### src/rtl/pipelined_ripple_adder.sv
// Segmented ripple-carry adder/subtractor, pipelined one SEG-bit segment per stage.
// Stage k adds operand segment k plus the carry registered by stage k-1. Upper operand
// segments travel alongside in skew registers, and finished lower result segments travel
// in de-skew registers, so every bit of one operation leaves the pipe on the same cycle.
// The last stage's registers are the output registers.
module pipelined_ripple_adder #(
  parameter int unsigned WIDTH = 16,
  parameter int unsigned SEG   = 4
) (
  input  logic             clk,
  input  logic             rst,
  input  logic             in_valid,
  output logic             in_ready,
  input  logic [WIDTH-1:0] a,
  input  logic [WIDTH-1:0] b,
  input  logic             cin,
  input  logic             sub,
  output logic             out_valid,
  input  logic             out_ready,
  output logic [WIDTH-1:0] sum,
  output logic             cout,
  output logic             ovf
);

  localparam int unsigned STAGES = WIDTH / SEG;
  localparam int unsigned LAST   = STAGES - 1;

  // Whole pipe advances together; it only holds when a result is waiting downstream.
  logic en;

  // Subtraction is A + ~B + 1, so the inversion and the forced carry-in happen up front.
  logic [WIDTH-1:0] b_eff;
  logic             c0;

  // Inputs seen by each stage's adder (stage 0 from the ports, stage k from stage k-1).
  logic [STAGES-1:0][WIDTH-1:0] stg_a;
  logic [STAGES-1:0][WIDTH-1:0] stg_b;
  logic [STAGES-1:0][WIDTH-1:0] stg_s;
  logic [STAGES-1:0]            stg_c;
  logic [STAGES-1:0]            stg_v;

  // Registered state of each stage.
  logic [STAGES-1:0][WIDTH-1:0] a_r;
  logic [STAGES-1:0][WIDTH-1:0] b_r;
  logic [STAGES-1:0][WIDTH-1:0] s_r;
  logic [STAGES-1:0]            c_r;
  logic [STAGES-1:0]            v_r;

  // Per-stage segment result: {carry out, SEG sum bits}.
  logic [STAGES-1:0][SEG:0]     seg_res;

  logic msb_carry;
  logic ovf_q;

  assign en       = !v_r[LAST] || out_ready;
  assign in_ready = en && !rst;
  assign b_eff    = sub ? ~b : b;
  assign c0       = sub | cin;

  for (genvar k = 0; k < STAGES; k++) begin : g_stage
    localparam int unsigned LO = k * SEG;

    logic [WIDTH-1:0] s_next;
    logic [WIDTH-1:0] s_q;
    logic             c_q;
    logic             v_q;

    if (k == 0) begin : g_head
      assign stg_a[k] = a;
      assign stg_b[k] = b_eff;
      assign stg_s[k] = '0;
      assign stg_c[k] = c0;
      assign stg_v[k] = in_valid && in_ready;
    end else begin : g_body
      assign stg_a[k] = a_r[k-1];
      assign stg_b[k] = b_r[k-1];
      assign stg_s[k] = s_r[k-1];
      assign stg_c[k] = c_r[k-1];
      assign stg_v[k] = v_r[k-1];
    end

    assign seg_res[k] = {1'b0, stg_a[k][LO +: SEG]}
                      + {1'b0, stg_b[k][LO +: SEG]}
                      + {{SEG{1'b0}}, stg_c[k]};

    // Merge this stage's segment into the partial result carried from below.
    always_comb begin
      s_next             = stg_s[k];
      s_next[LO +: SEG]  = seg_res[k][SEG-1:0];
    end

    // Stage register: valid moves with every advance; data loads only for real ops so the
    // output holds its last value across bubbles.
    always_ff @(posedge clk) begin
      if (rst) begin
        v_q <= 1'b0;
        c_q <= 1'b0;
        s_q <= '0;
      end else if (en) begin
        v_q <= stg_v[k];
        if (stg_v[k]) begin
          c_q <= seg_res[k][SEG];
          s_q <= s_next;
        end
      end
    end

    assign s_r[k] = s_q;
    assign c_r[k] = c_q;
    assign v_r[k] = v_q;

    if (k < LAST) begin : g_skew
      logic [WIDTH-1:0] a_q;
      logic [WIDTH-1:0] b_q;

      // Skew registers carry the not-yet-added operand segments to the next stage.
      always_ff @(posedge clk) begin
        if (rst) begin
          a_q <= '0;
          b_q <= '0;
        end else if (en && stg_v[k]) begin
          a_q <= stg_a[k];
          b_q <= stg_b[k];
        end
      end

      assign a_r[k] = a_q;
      assign b_r[k] = b_q;
    end else begin : g_no_skew
      assign a_r[k] = '0;
      assign b_r[k] = '0;
    end
  end

  // Carry into the MSB recovered from the MSB's own sum bit: s = a ^ b ^ c_in.
  assign msb_carry = stg_a[LAST][WIDTH-1] ^ stg_b[LAST][WIDTH-1] ^ seg_res[LAST][SEG-1];

  // Overflow flag registered alongside the last stage's result.
  always_ff @(posedge clk) begin
    if (rst) begin
      ovf_q <= 1'b0;
    end else if (en && stg_v[LAST]) begin
      ovf_q <= msb_carry ^ seg_res[LAST][SEG];
    end
  end

  assign out_valid = v_r[LAST];
  assign sum       = s_r[LAST];
  assign cout      = c_r[LAST];
  assign ovf       = ovf_q;

  // Lower operand bits are consumed by earlier stages; the tail skew slot is constant.
  logic unused_bits;
  assign unused_bits = ^{stg_a, stg_b, a_r[LAST], b_r[LAST]};

endmodule
### config.mk
export PLATFORM = asap7
export DESIGN_NAME = pipelined_ripple_adder
export DESIGN_NICKNAME = d
export VERILOG_FILES = /design/src/rtl/pipelined_ripple_adder.sv
export SDC_FILE = /design/constraint.sdc
export NUM_CORES = 1
export LEC_CHECK = 0
export ABC_AREA = 1
export BUFFER_PORTS_ARGS = -buffer_cell BUFx2_ASAP7_75t_R
export CAP_MARGIN = 20
export CORE_MARGIN = 1.2
export CORE_UTILIZATION = 50
export CORNER = BC
export CTS_BUF_LIST = BUFx4_ASAP7_75t_R
export CTS_CLUSTER_DIAMETER = 8
export DETAILED_ROUTE_END_ITERATION = 7
export GPL_TIMING_DRIVEN = 0
export PLACE_DENSITY = 0.71
export RECOVER_POWER = 25
export SLEW_MARGIN = 20
export SYNTH_ARGS = -nofsm -noshare
export SYNTH_HDL_FRONTEND = slang
export SYNTH_SLANG_ARGS = --single-unit
### constraint.sdc
# times in ps, capacitances in fF
create_clock -name clk -period 305 [get_ports clk]
set_input_delay 45.75 -clock clk [delete_from_list [all_inputs] [get_ports clk]]
set_output_delay 45.75 -clock clk [all_outputs]
set_load 2 [all_outputs]
==> impl_metrics.yaml, run 1 <==
timing:
  fin_crit_ps: 221
  setup_violations: 0
  worst_slew_pin_slew_ps: 65.8
  setup_ws_ps: 83.9
  fin_worst_skew_ps: 3.23
  hold_viol_final: 0
  tns_ps: 0
  final.period_utilization: 0.725
  max_freq_mhz: 4520
  max_slew_margin: 0.795
  rsz0062_at_grt: "false"
  maxSlewViolCount: 0
layout:
  final_area_um2: 71.6
  syn_to_final_growth_pct: 12.0
  diodes: 0
  fillerInstances: 655
  nets: 569
  drive_gt1_frac: 0.312
cts:
  numCtsBuffers: 9
  cts-hold-fix-buffers: 0
  cts.path.max_buffers: 2
  clock-sinks: 97
  cts_root_buf: "BUFx4"
  postCtsSetupBuffers: 0
  clock_latency_ps: 49
  cts_resized: 0
  clk_pin_slew_ps: 20
  cts_tree: "built"
  htreeDepth: 3
synthesis:
  ys_ff_latch: 97
  synth_nets: 503
  syn_inst: 453
  ys_warn_count: 1
  syn_area_per_cell_um2: 0.141
  synth_ff_type: "DFFHQNx1"
  ys_types: 26
  synth_seq_area_share: 0.442
  synth_area_leader_cell: "DFFHQNx1"
  synthArstFlopShare: 0
  post-synth-top-count-cell: "DFFHQNx1"
  synth.area.top_cells: "DFFHQNx1, AOI21x1, AO21x1"
  synth_top_area_frac: 0.442
  syn_area_um2: 63.9
  synthTopCellsByCount: "DFFHQNx1, AOI21x1, INVx1, AO21x1, OA21x2"
detailed_routing:
  dr.pass1.iters: 3
  routed_via_density: 6.27
  m4_length_um: 82
  final_antenna_net_count: 0
  num_vias: 3791
  dr_wl_m3_um: 463
  drt-initial-drc-count: 82
  drt-wirelength-per-cell_um: 1.68
  wl_um: 1020
  highest_layer: "M5"
  drc: 0
  m2Wirelength_um: 446
power:
  power_density_mw_per_mm2: 13500
  total_power_uw: 968
  p_leak_uw: 0.0412
  peakVddDrop_uv: 5750
placed_design:
  place_area_um2: 70.3
  gp_congestion: 0.541
  hpwl_um: 826
  numPortBuffers: 55
  place_ws_ps: 31.9
critical_path:
  start_kind: "flop"
  end_kind: "primary output"
  path_max_fanout: 9
  arrival_ps: 175
  crit_required_ps: 259
  path_class: "flop to primary output"
global_route:
  grt_max_degree: 15
  grt_pass1_wl_um: 1710
  grt_overflow: 0
  grt_usage: 0.0688
  grt_pass1_vias: 3612
flow_run:
  drv_cap: 0
floorplan:
  ios: 58
  die_x_um: 13.7
  start_util: 0.514
  dieArea_um2: 188
  die_h_um: 13.7
  coreArea_um2: 124
  row_count: 41
outcome:
  outcome: "finished clean"
min_path:
  min_path_type: "input port to flop"
==> layout make-up <==
type / instances / area [um2] / share of cell area
Inverter: 59 / 2.64 / 0.0369
Clock inverter: 3 / 0.219 / 0.00305
Sequential cell: 97 / 28.3 / 0.395
Timing Repair Buffer: 55 / 4.01 / 0.0560
Clock buffer: 12 / 1.22 / 0.0171
Tap cell: 82 / 2.39 / 0.0334
Buffer: 30 / 2.68 / 0.0375
Multi-Input combinational cell: 267 / 30.2 / 0.421
==> path summary, 6_finish.rpt <==
path | startpoint | to | slack, ps | cells past startpoint
setup / recovery | out_valid$_SDFFE_PP0P_ | in_ready | 84 | 5
hold / removal | a[8] | g_stage[0].g_skew.a_q[8]$_SDFFE_PP0P_ | 8 | 3
setup reg to reg | out_valid$_SDFFE_PP0P_ | g_stage[1].s_q[4]$_SDFFE_PP0P_ | 95 | 6
hold reg to reg | g_stage[2].s_q[5]$_SDFFE_PP0P_ | sum[5]$_SDFFE_PP0P_ | 33 | 1
==> cells by family after synthesis <==
| family | Yosys count | share of synthesized area |
|---|---|---|
| compound gates | 187 | 0.311 |
| xor+xnor | 22 | 0.0552 |
| buf+inv | 89 | 0.0853 |
| flops | 97 | 0.442 |
| fa+ha+maj | 13 | 0.0404 |
| simple gates | 45 | 0.0657 |
==> sequential cells by signal (all words and copies together), names as in the netlist <==
register            cells
g_stage.v_q             3
g_stage.c_q             3
ovf                     1
g_stage.g_skew.a_q     24
out_valid               1
sum                    16
cout                    1
g_stage.g_skew.b_q     24
g_stage.s_q            24
==> metrics by stage <==
stage	std cells	hold WS [ps]	utilization
floorplan	453	34.3	-
global placement	590	35.4	0.566
detailed placement	590	35.5	0.566
CTS	605	7.55	0.577
global route	605	5.75	0.576
finish	605	8.40	0.576
==> routing by layer <==
layer,track usage,vias up
M5,0.0203,0
M3,0.127,147
M7,0,-
M4,0.0313,30
M6,0,0
M2,0.159,2031
M1,-,1583
==> worst max-delay path: stages (launching register included) <==
cell and delay, ps:
DFFHQNx1 39, OR2x2 18, BUFx2 26, NAND2x2 12, INVx1 10, BUFx2 17
==> cells in the final DEF, fill, tap and decap left out, drive strengths merged <==
master  instances
DFFHQN         97
NAND3           1
OAI21          19
AOI21          81
BUF            97
NOR2            8
AND2            4
AO221           2
INV            62
NAND2          21
OA211           1
AO21           54
FA             12
MAJ             1
OA21           29
AND3            7
OAI22           1
OR2             3
XNOR2          16
NOR3            1
XOR2            6
==> power by group <==
part	internal, uW	leakage, uW	switching (uW)
Clock	98.7	0.00106	154
Sequential	516	0.0158	24.6
Combinational	83.1	0.0243	91.6
(Power assumes the default switching activity.)
==> run 2: changes to the inputs <==
--- a/config.mk
+++ b/config.mk
@@ -15,7 +15,7 @@
 export CTS_CLUSTER_DIAMETER = 8
 export DETAILED_ROUTE_END_ITERATION = 7
 export GPL_TIMING_DRIVEN = 0
-export PLACE_DENSITY = 0.71
+export PLACE_DENSITY = 0.73
 export RECOVER_POWER = 25
 export SLEW_MARGIN = 20
 export SYNTH_ARGS = -nofsm -noshare
==> constraint.sdc (replaced) <==
# times in ps, capacitances in fF
create_clock -name clk -period 180 [get_ports clk]
set_input_delay 27 -clock clk [delete_from_list [all_inputs] [get_ports clk]]
set_output_delay 27 -clock clk [all_outputs]
set_load 2 [all_outputs]
==> run 2 against run 1 <==
  * The flow now finishes with violations (negative setup slack)
  * Non-clock buffer count increased by 26
  * Sequential share of layout area decreased by 1.4 points
  * Clock skew decreased by 0.29 ps
  * Cell area increased by 3.7%
  * Critical path depth increased by 2
  * Die area unchanged
  * Final cell count increased by 4.5%
  * Via count increased by 2.4%
  * Combinational power increased by 79%
  * First-iteration DRC count increased by 40%
  * Critical endpoint is now g_stage[2].s_q[10]$_SDFFE_PP0P_
  * Largest power group unchanged
  * Highest routed layer unchanged
==> impl_metrics.yaml, run 2 (synthesis results as in run 1) <==
placed_design:
  gp_congestion: 0.547
  place_area_um2: 70.7
  numPortBuffers: 55
  dp.cells: 590
  place_ws_ps: -41.9
  hpwl_um: 821
cts:
  numCtsBuffers: 9
  htreeDepth: 3
  clock-sinks: 97
  cts.path.max_buffers: 2
  clock_latency_ps: 48
  clk_pin_slew_ps: 22
  cts_tree: "built"
  cts_root_buf: "BUFx4"
outcome:
  outcome: "finished with violations"
  violations: "negative setup slack"
timing:
  fin_worst_skew_ps: 2.94
  setup_ws_ps: -6.90
  max_freq_mhz: 5350
  final.period_utilization: 1.04
  hold_viol_final: 0
  fin_crit_ps: 187
  setup_violations: 5
  max_slew_margin: 0.831
  rsz0062_at_grt: "true"
  worst_slew_pin_slew_ps: 54.1
  maxSlewViolCount: 0
layout:
  reg.largest.list: "g_stage.g_skew.a_q (24), g_stage.g_skew.b_q (24), g_stage.s_q (24)"
  final_util: 0.597
  final_cell_mix: "DFFHQNx1, BUFx2, AOI21x1, AO21x1, INVx1"
  ff_latch_area_um2: 28.3
  layoutNonFillerInstCount: 632
  fillerInstances: 650
  drive_gt1_frac: 0.356
  final_area_um2: 74.3
  nets: 595
  final_common_cell: "DFFHQNx1"
  diodes: 0
  syn_to_final_growth_pct: 16.1
  multi_input_area_um2: 30.2
power:
  peakVddDrop_uv: 9670
  power_density_mw_per_mm2: 22400
  p_leak_uw: 0.0438
  total_power_uw: 1660
critical_path:
  crit_chain: "INVx2, FAx1, INVx1, FAx1, FAx1, OA21x2, OA21x2"
  path_class: "flop to flop"
  end_kind: "flop"
  crit_required_ps: 221
  arrival_ps: 228
  path_max_fanout: 2
  slowest_delay_ps: 44
  start_kind: "flop"
  critPathSlowestCell: "DFFHQNx1"
  critical_path.most_common_cell: "FAx1"
detailed_routing:
  num_vias: 3881
  routed_via_density: 6.14
  drt-wirelength-per-cell_um: 1.65
  drc: 0
  wl_um: 1040
  dr.pass1.iters: 3
  final_antenna_net_count: 0
  drt-initial-drc-count: 115
global_route:
  grt_max_degree: 17
  grt_pass1_vias: 3807
  grt_pass1_wl_um: 1790
  grt_overflow: 0
  grt_usage: 0.0711
floorplan:
  dieArea_um2: 188
  die_x_um: 13.7
  coreArea_um2: 124
  start_util: 0.514
  ios: 58
  row_count: 41
  die_h_um: 13.7
min_path:
  min_path_type: "input port to flop"
flow_run:
  drv_cap: 0
==> run 2: cell count changes in the layout (fill, tap and decap cells not counted), moves of 2 or more <==
cell	change
BUFx12f	+2
BUFx2	+14
BUFx3	+9
BUFx4	-3
INVx1	-5
INVx2	+4
INVx3	+3
==> run 2: report_power, final <==
| part | internal [uW] | leakage (uW) | switching, uW | total (uW) |
|---|---|---|---|---|
| combinational | 154 | 0.0269 | 160 | 314 |
| sequential | 874 | 0.0158 | 41.9 | 916 |
| clock | 144 | 0.00109 | 289 | 433 |
==> run 2: final timing paths <==
path | from | to | slack, ps | depth (start not counted)
setup / recovery | g_stage[1].g_skew.a_q[8]$_SDFFE_PP0P_ | g_stage[2].s_q[10]$_SDFFE_PP0P_ | -7 | 7
hold / removal | a[9] | g_stage[0].g_skew.a_q[9]$_SDFFE_PP0P_ | 2 | 4
setup reg to reg | g_stage[1].g_skew.a_q[8]$_SDFFE_PP0P_ | g_stage[2].s_q[10]$_SDFFE_PP0P_ | -7 | 7
hold reg to reg | g_stage[1].g_skew.a_q[13]$_SDFFE_PP0P_ | g_stage[2].g_skew.a_q[13]$_SDFFE_PP0P_ | 34 | 1
==> run 2: per-layer routing <==
layer / global-route usage / wire, um / part of all wire / vias up
M7: 0 / 0 / 0 / -
M6: 0 / 0 / 0 / 0
M5: 0.0242 / 28 / 0.027 / 0
M4: 0.0203 / 64 / 0.061 / 28
M3: 0.133 / 487 / 0.47 / 132
M2: 0.172 / 462 / 0.44 / 2085
M1: - / - / - / 1636
==> run 2: repair_timing <==
action | CTS | global route
hold buffers | 13 | 5
setup buffers | 8 | 1
endpoints found under the hold margin | 13 | 5
setup endpoints to repair | 8 | 31
pin swaps | 12 | 7
resized for setup | 4 | 2
==> run 2: cell type report <==
type / instances / area share
plain buffers: 29 / 0.0402
clock buffers: 9 / 0.0124
clock inverters: 7 / 0.00766
inverters: 59 / 0.0367
multi-input cells: 267 / 0.407
flip-flops and latches: 97 / 0.381
well taps: 82 / 0.0322
repair buffers: 82 / 0.0832
==> run 2: per-stage QoR <==
step,hold WS (ps),setup TNS [ps]
after global placement,35.3,-179
after CTS,0.137,-18.2
after global routing,0.253,-112
final,1.54,-14.7
after floorplan,29.4,-109
after detailed placement,35.2,-193
==> run 2: critical path: cells and delay by family (launching register included) <==
kind | cells | cell delay (ps)
AO/OA/AOI/OAI | 2 | 36
buffers and inverters | 2 | 21
flip-flops | 1 | 44
adder cells (fa/ha/maj) | 3 | 80
==> run 3: changes to the inputs <==
--- a/config.mk
+++ b/config.mk
@@ -5,7 +5,6 @@
 export SDC_FILE = /design/constraint.sdc
 export NUM_CORES = 1
 export LEC_CHECK = 0
-export ABC_AREA = 1
 export BUFFER_PORTS_ARGS = -buffer_cell BUFx2_ASAP7_75t_R
 export CAP_MARGIN = 20
 export CORE_MARGIN = 1.2
==> run 3 against run 2 <==
  * The flow still finishes with violations (negative setup slack)
  * Clock power fell by 3%
  * Setup slack got worse by 31 ps
  * Die area fell by 0.87%
  * First-iteration DRC count fell by 28%
  * Cell area fell by 0.51%
  * Combinational power rose by 3%
  * Sequential power barely moved
  * Via count rose by 1.9%
  * Global-route usage rose by 0.16 points
  * Maximum frequency fell by 14%
  * Total power barely moved
  * Hold slack improved by 0.90 ps
  * Largest cell class unchanged
==> impl_metrics.yaml, run 3 <==
critical_path:
  crit_required_ps: 221
  regToRegStartpoint: "g_stage[1].c_q$_SDFFE_PP0P_"
  cp_top_family: "adder cells"
  r2r_end: "g_stage[2].s_q[11]$_SDFFE_PP0P_"
  end_kind: "flop"
  start_kind: "flop"
  crit_chain: "INVx2, FAx1, INVx1, FAx1, FAx1, XOR2x2, XNOR2x2, OR3x1, NAND2x1"
  path_class: "flop to flop"
  critPathBufInv: 2
  path_max_fanout: 2
  critical_path.most_common_cell: "FAx1"
  critPathCapture: "g_stage[2].s_q[11]$_SDFFE_PP0P_"
  critPathSlowestCell: "DFFHQNx1"
  worstRegToRegCells: 9
  arrival_ps: 259
  cp-startpoint: "g_stage[1].c_q$_SDFFE_PP0P_"
  path_depth: 9
  slowest_delay_ps: 41
  ff2ff_setup_slack_ps: -38
synthesis:
  ys_warn_count: 1
  syn_area_um2: 63.3
  synth_ff_type: "DFFHQNx1"
  synth_nets: 498
  post-synth-top-count-cell: "DFFHQNx1"
  synth.area.top_cells: "DFFHQNx1, OA211x2, NAND2x1"
  ys_types: 24
  ys_ff_latch: 97
  synthArstFlopShare: 0
  synth_area_leader_cell: "DFFHQNx1"
  synth_top_area_frac: 0.447
  syn_area_per_cell_um2: 0.141
  synth_seq_area_share: 0.447
  syn_inst: 448
  synthTopCellsByCount: "DFFHQNx1, OA211x2, NAND2x1, INVx1, BUFx2"
timing:
  worst_slew_pin_slew_ps: 49.7
  rsz0062_at_grt: "true"
  max_slew_margin: 0.845
  holdWs_ps: 2.43
  fin_worst_skew_ps: 3.84
  setup_violations: 10
  fin_crit_ps: 218
  final.period_utilization: 1.21
  maxSlewViolCount: 0
  setup_ws_ps: -38.2
  max_freq_mhz: 4580
  hold_viol_final: 0
power:
  switchingPower_uw: 452
  internal_power_uw: 1210
  power.clock.fraction: 0.253
  total_power_uw: 1660
  p_sw_frac: 0.272
  power_density_mw_per_mm2: 22500
  p_seq_frac: 0.552
  p_leak_uw: 0.0499
  combPwrFrac: 0.194
  peakVddDrop_uv: 10100
floorplan:
  die_x_um: 13.6
  coreArea_um2: 124
  dieArea_um2: 186
  die_h_um: 13.6
  start_util: 0.511
  row_count: 41
  ios: 58
placed_design:
  dp.cells: 586
  gp_congestion: 0.538
  numPortBuffers: 56
  place_area_um2: 70.2
  hpwl_um: 830
global_route:
  grt_util_m2: 0.159
  grt_pass1_wl_um: 1730
  grt_busiest_layer: "M2"
  grt_usage: 0.0727
  grt_pass1_vias: 3742
  grt_max_degree: 16
  grt_overflow: 0
  grt_use_m4: 0.0231
  grt_use_m3: 0.147
cts:
  clk_pin_slew_ps: 21
  htreeDepth: 3
  cts.path.max_buffers: 2
  clock-sinks: 97
  cts_root_buf: "BUFx4"
  cts_tree: "built"
  numCtsBuffers: 9
  clock_latency_ps: 49
layout:
  reg.largest.list: "g_stage.g_skew.a_q (24), g_stage.g_skew.b_q (24), g_stage.s_q (24)"
  final_common_cell: "DFFHQNx1"
  drive_gt1_frac: 0.502
  layoutNonFillerInstCount: 630
  nets: 593
  final_util: 0.597
  final_area_um2: 73.9
  final_cell_mix: "DFFHQNx1, BUFx2, OA211x2, NAND2x1, INVx1"
  diodes: 0
  fillerInstances: 671
  syn_to_final_growth_pct: 16.8
detailed_routing:
  drt-wirelength-per-cell_um: 1.66
  num_vias: 3953
  routed_via_density: 6.27
  dr.pass1.iters: 3
  drt-initial-drc-count: 83
  drc: 0
  wl_um: 1050
  final_antenna_net_count: 0
outcome:
  outcome: "finished with violations"
  violations: "negative setup slack"
flow_run:
  drv_cap: 0
min_path:
  min_path_type: "input port to flop"
[run 3: cell count changes after synthesis, sizes merged, moves of 3 or more]
cell / before / now
AND2: 4 / 1
OAI21: 19 / 11
OR3: 0 / 12
OA211: 1 / 73
OA21: 29 / 14
AND3: 7 / 4
NAND2: 21 / 72
INV: 59 / 67
AO21: 54 / 7
MAJ: 1 / 8
AOI21: 81 / 2
XOR2: 6 / 11
[run 3: kinds of logic after synthesis]
group	Yosys count	synth area share
AOI/OAI and AO/OA	107	0.191
and+or+nand+nor	101	0.149
buffers and inverters	98	0.0942
DFF	97	0.447
xor gates and xnor gates	25	0.0634
adders and majority gates	20	0.0553
[run 3: worst min path at each step]
| stage | to | cells past startpoint | start | slack (ps) |
|---|---|---|---|---|
| after floorplan | g_stage[0].g_skew.a_q[4]$_SDFFE_PP0P_ | 1 | a[4] | 31 |
| after global placement | g_stage[0].g_skew.a_q[4]$_SDFFE_PP0P_ | 2 | a[4] | 42 |
| after detailed placement | g_stage[0].g_skew.a_q[4]$_SDFFE_PP0P_ | 2 | a[4] | 43 |
| after CTS | g_stage[0].g_skew.a_q[4]$_SDFFE_PP0P_ | 3 | a[4] | 0.01 |
| after global routing | g_stage[0].g_skew.a_q[8]$_SDFFE_PP0P_ | 3 | a[8] | 0.01 |
| final | g_stage[0].g_skew.a_q[8]$_SDFFE_PP0P_ | 3 | a[8] | 2 |
[run 3: layer usage]
layer  part of all wire  routed length (um)  vias to the layer above
M1                    -                   -                     1619
M4                0.082                  86                       26
M5                0.027                  28                        0
M3                 0.48                 500                      156
M7                    0                   0                        -
M6                    0                   0                        0
M2                 0.41                 433                     2152
[run 3: worst reg2reg max path: cells and delay by family (launching register included)]
kind	cells	stage delay (ps)
fa+ha+maj	3	67
xor+xnor	2	53
flops	1	41
simple gates	2	30
buf+inv	2	22
[run 3: final cells by class]
class,count,area (um2),share of cell area
inverters,67,3.06,0.0414
clock buffers,10,1.02,0.0138
repair buffers,84,6.27,0.0848
multi-input cells,253,29.0,0.393
well taps,82,2.39,0.0324
clock inverters,6,0.423,0.00572
plain buffers,31,3.41,0.0462
flip-flops and latches,97,28.3,0.383
[run 3: power by group through the flow]
stage / logic, uW / registers [uW] / clock network (uW)
2_1_floorplan: 259 / 945 / 0
3_3_place_gp: 306 / 949 / 0
3_5_place_dp: 310 / 949 / 0
4_1_cts: 318 / 918 / 423
5_1_grt: 339 / 921 / 452
6_report: 323 / 917 / 421
[run 3: timing repair]
item                                    in CTS  in global routing
endpoints found under the setup margin      12                 17
setup buffers                                5                  7
resized for setup                            2                  2
hold buffers                                12                  6
pin swaps                                    8                  4
endpoints found under the hold margin       12                  6
[run 3: per-stage QoR]
stage	TNS (ps)	setup WS, ps
CTS	-192	-39.7
floorplan	-260	-37.9
global route	-264	-46.0
global placement	-351	-44.8
detailed placement	-375	-46.9
finish	-187	-38.2
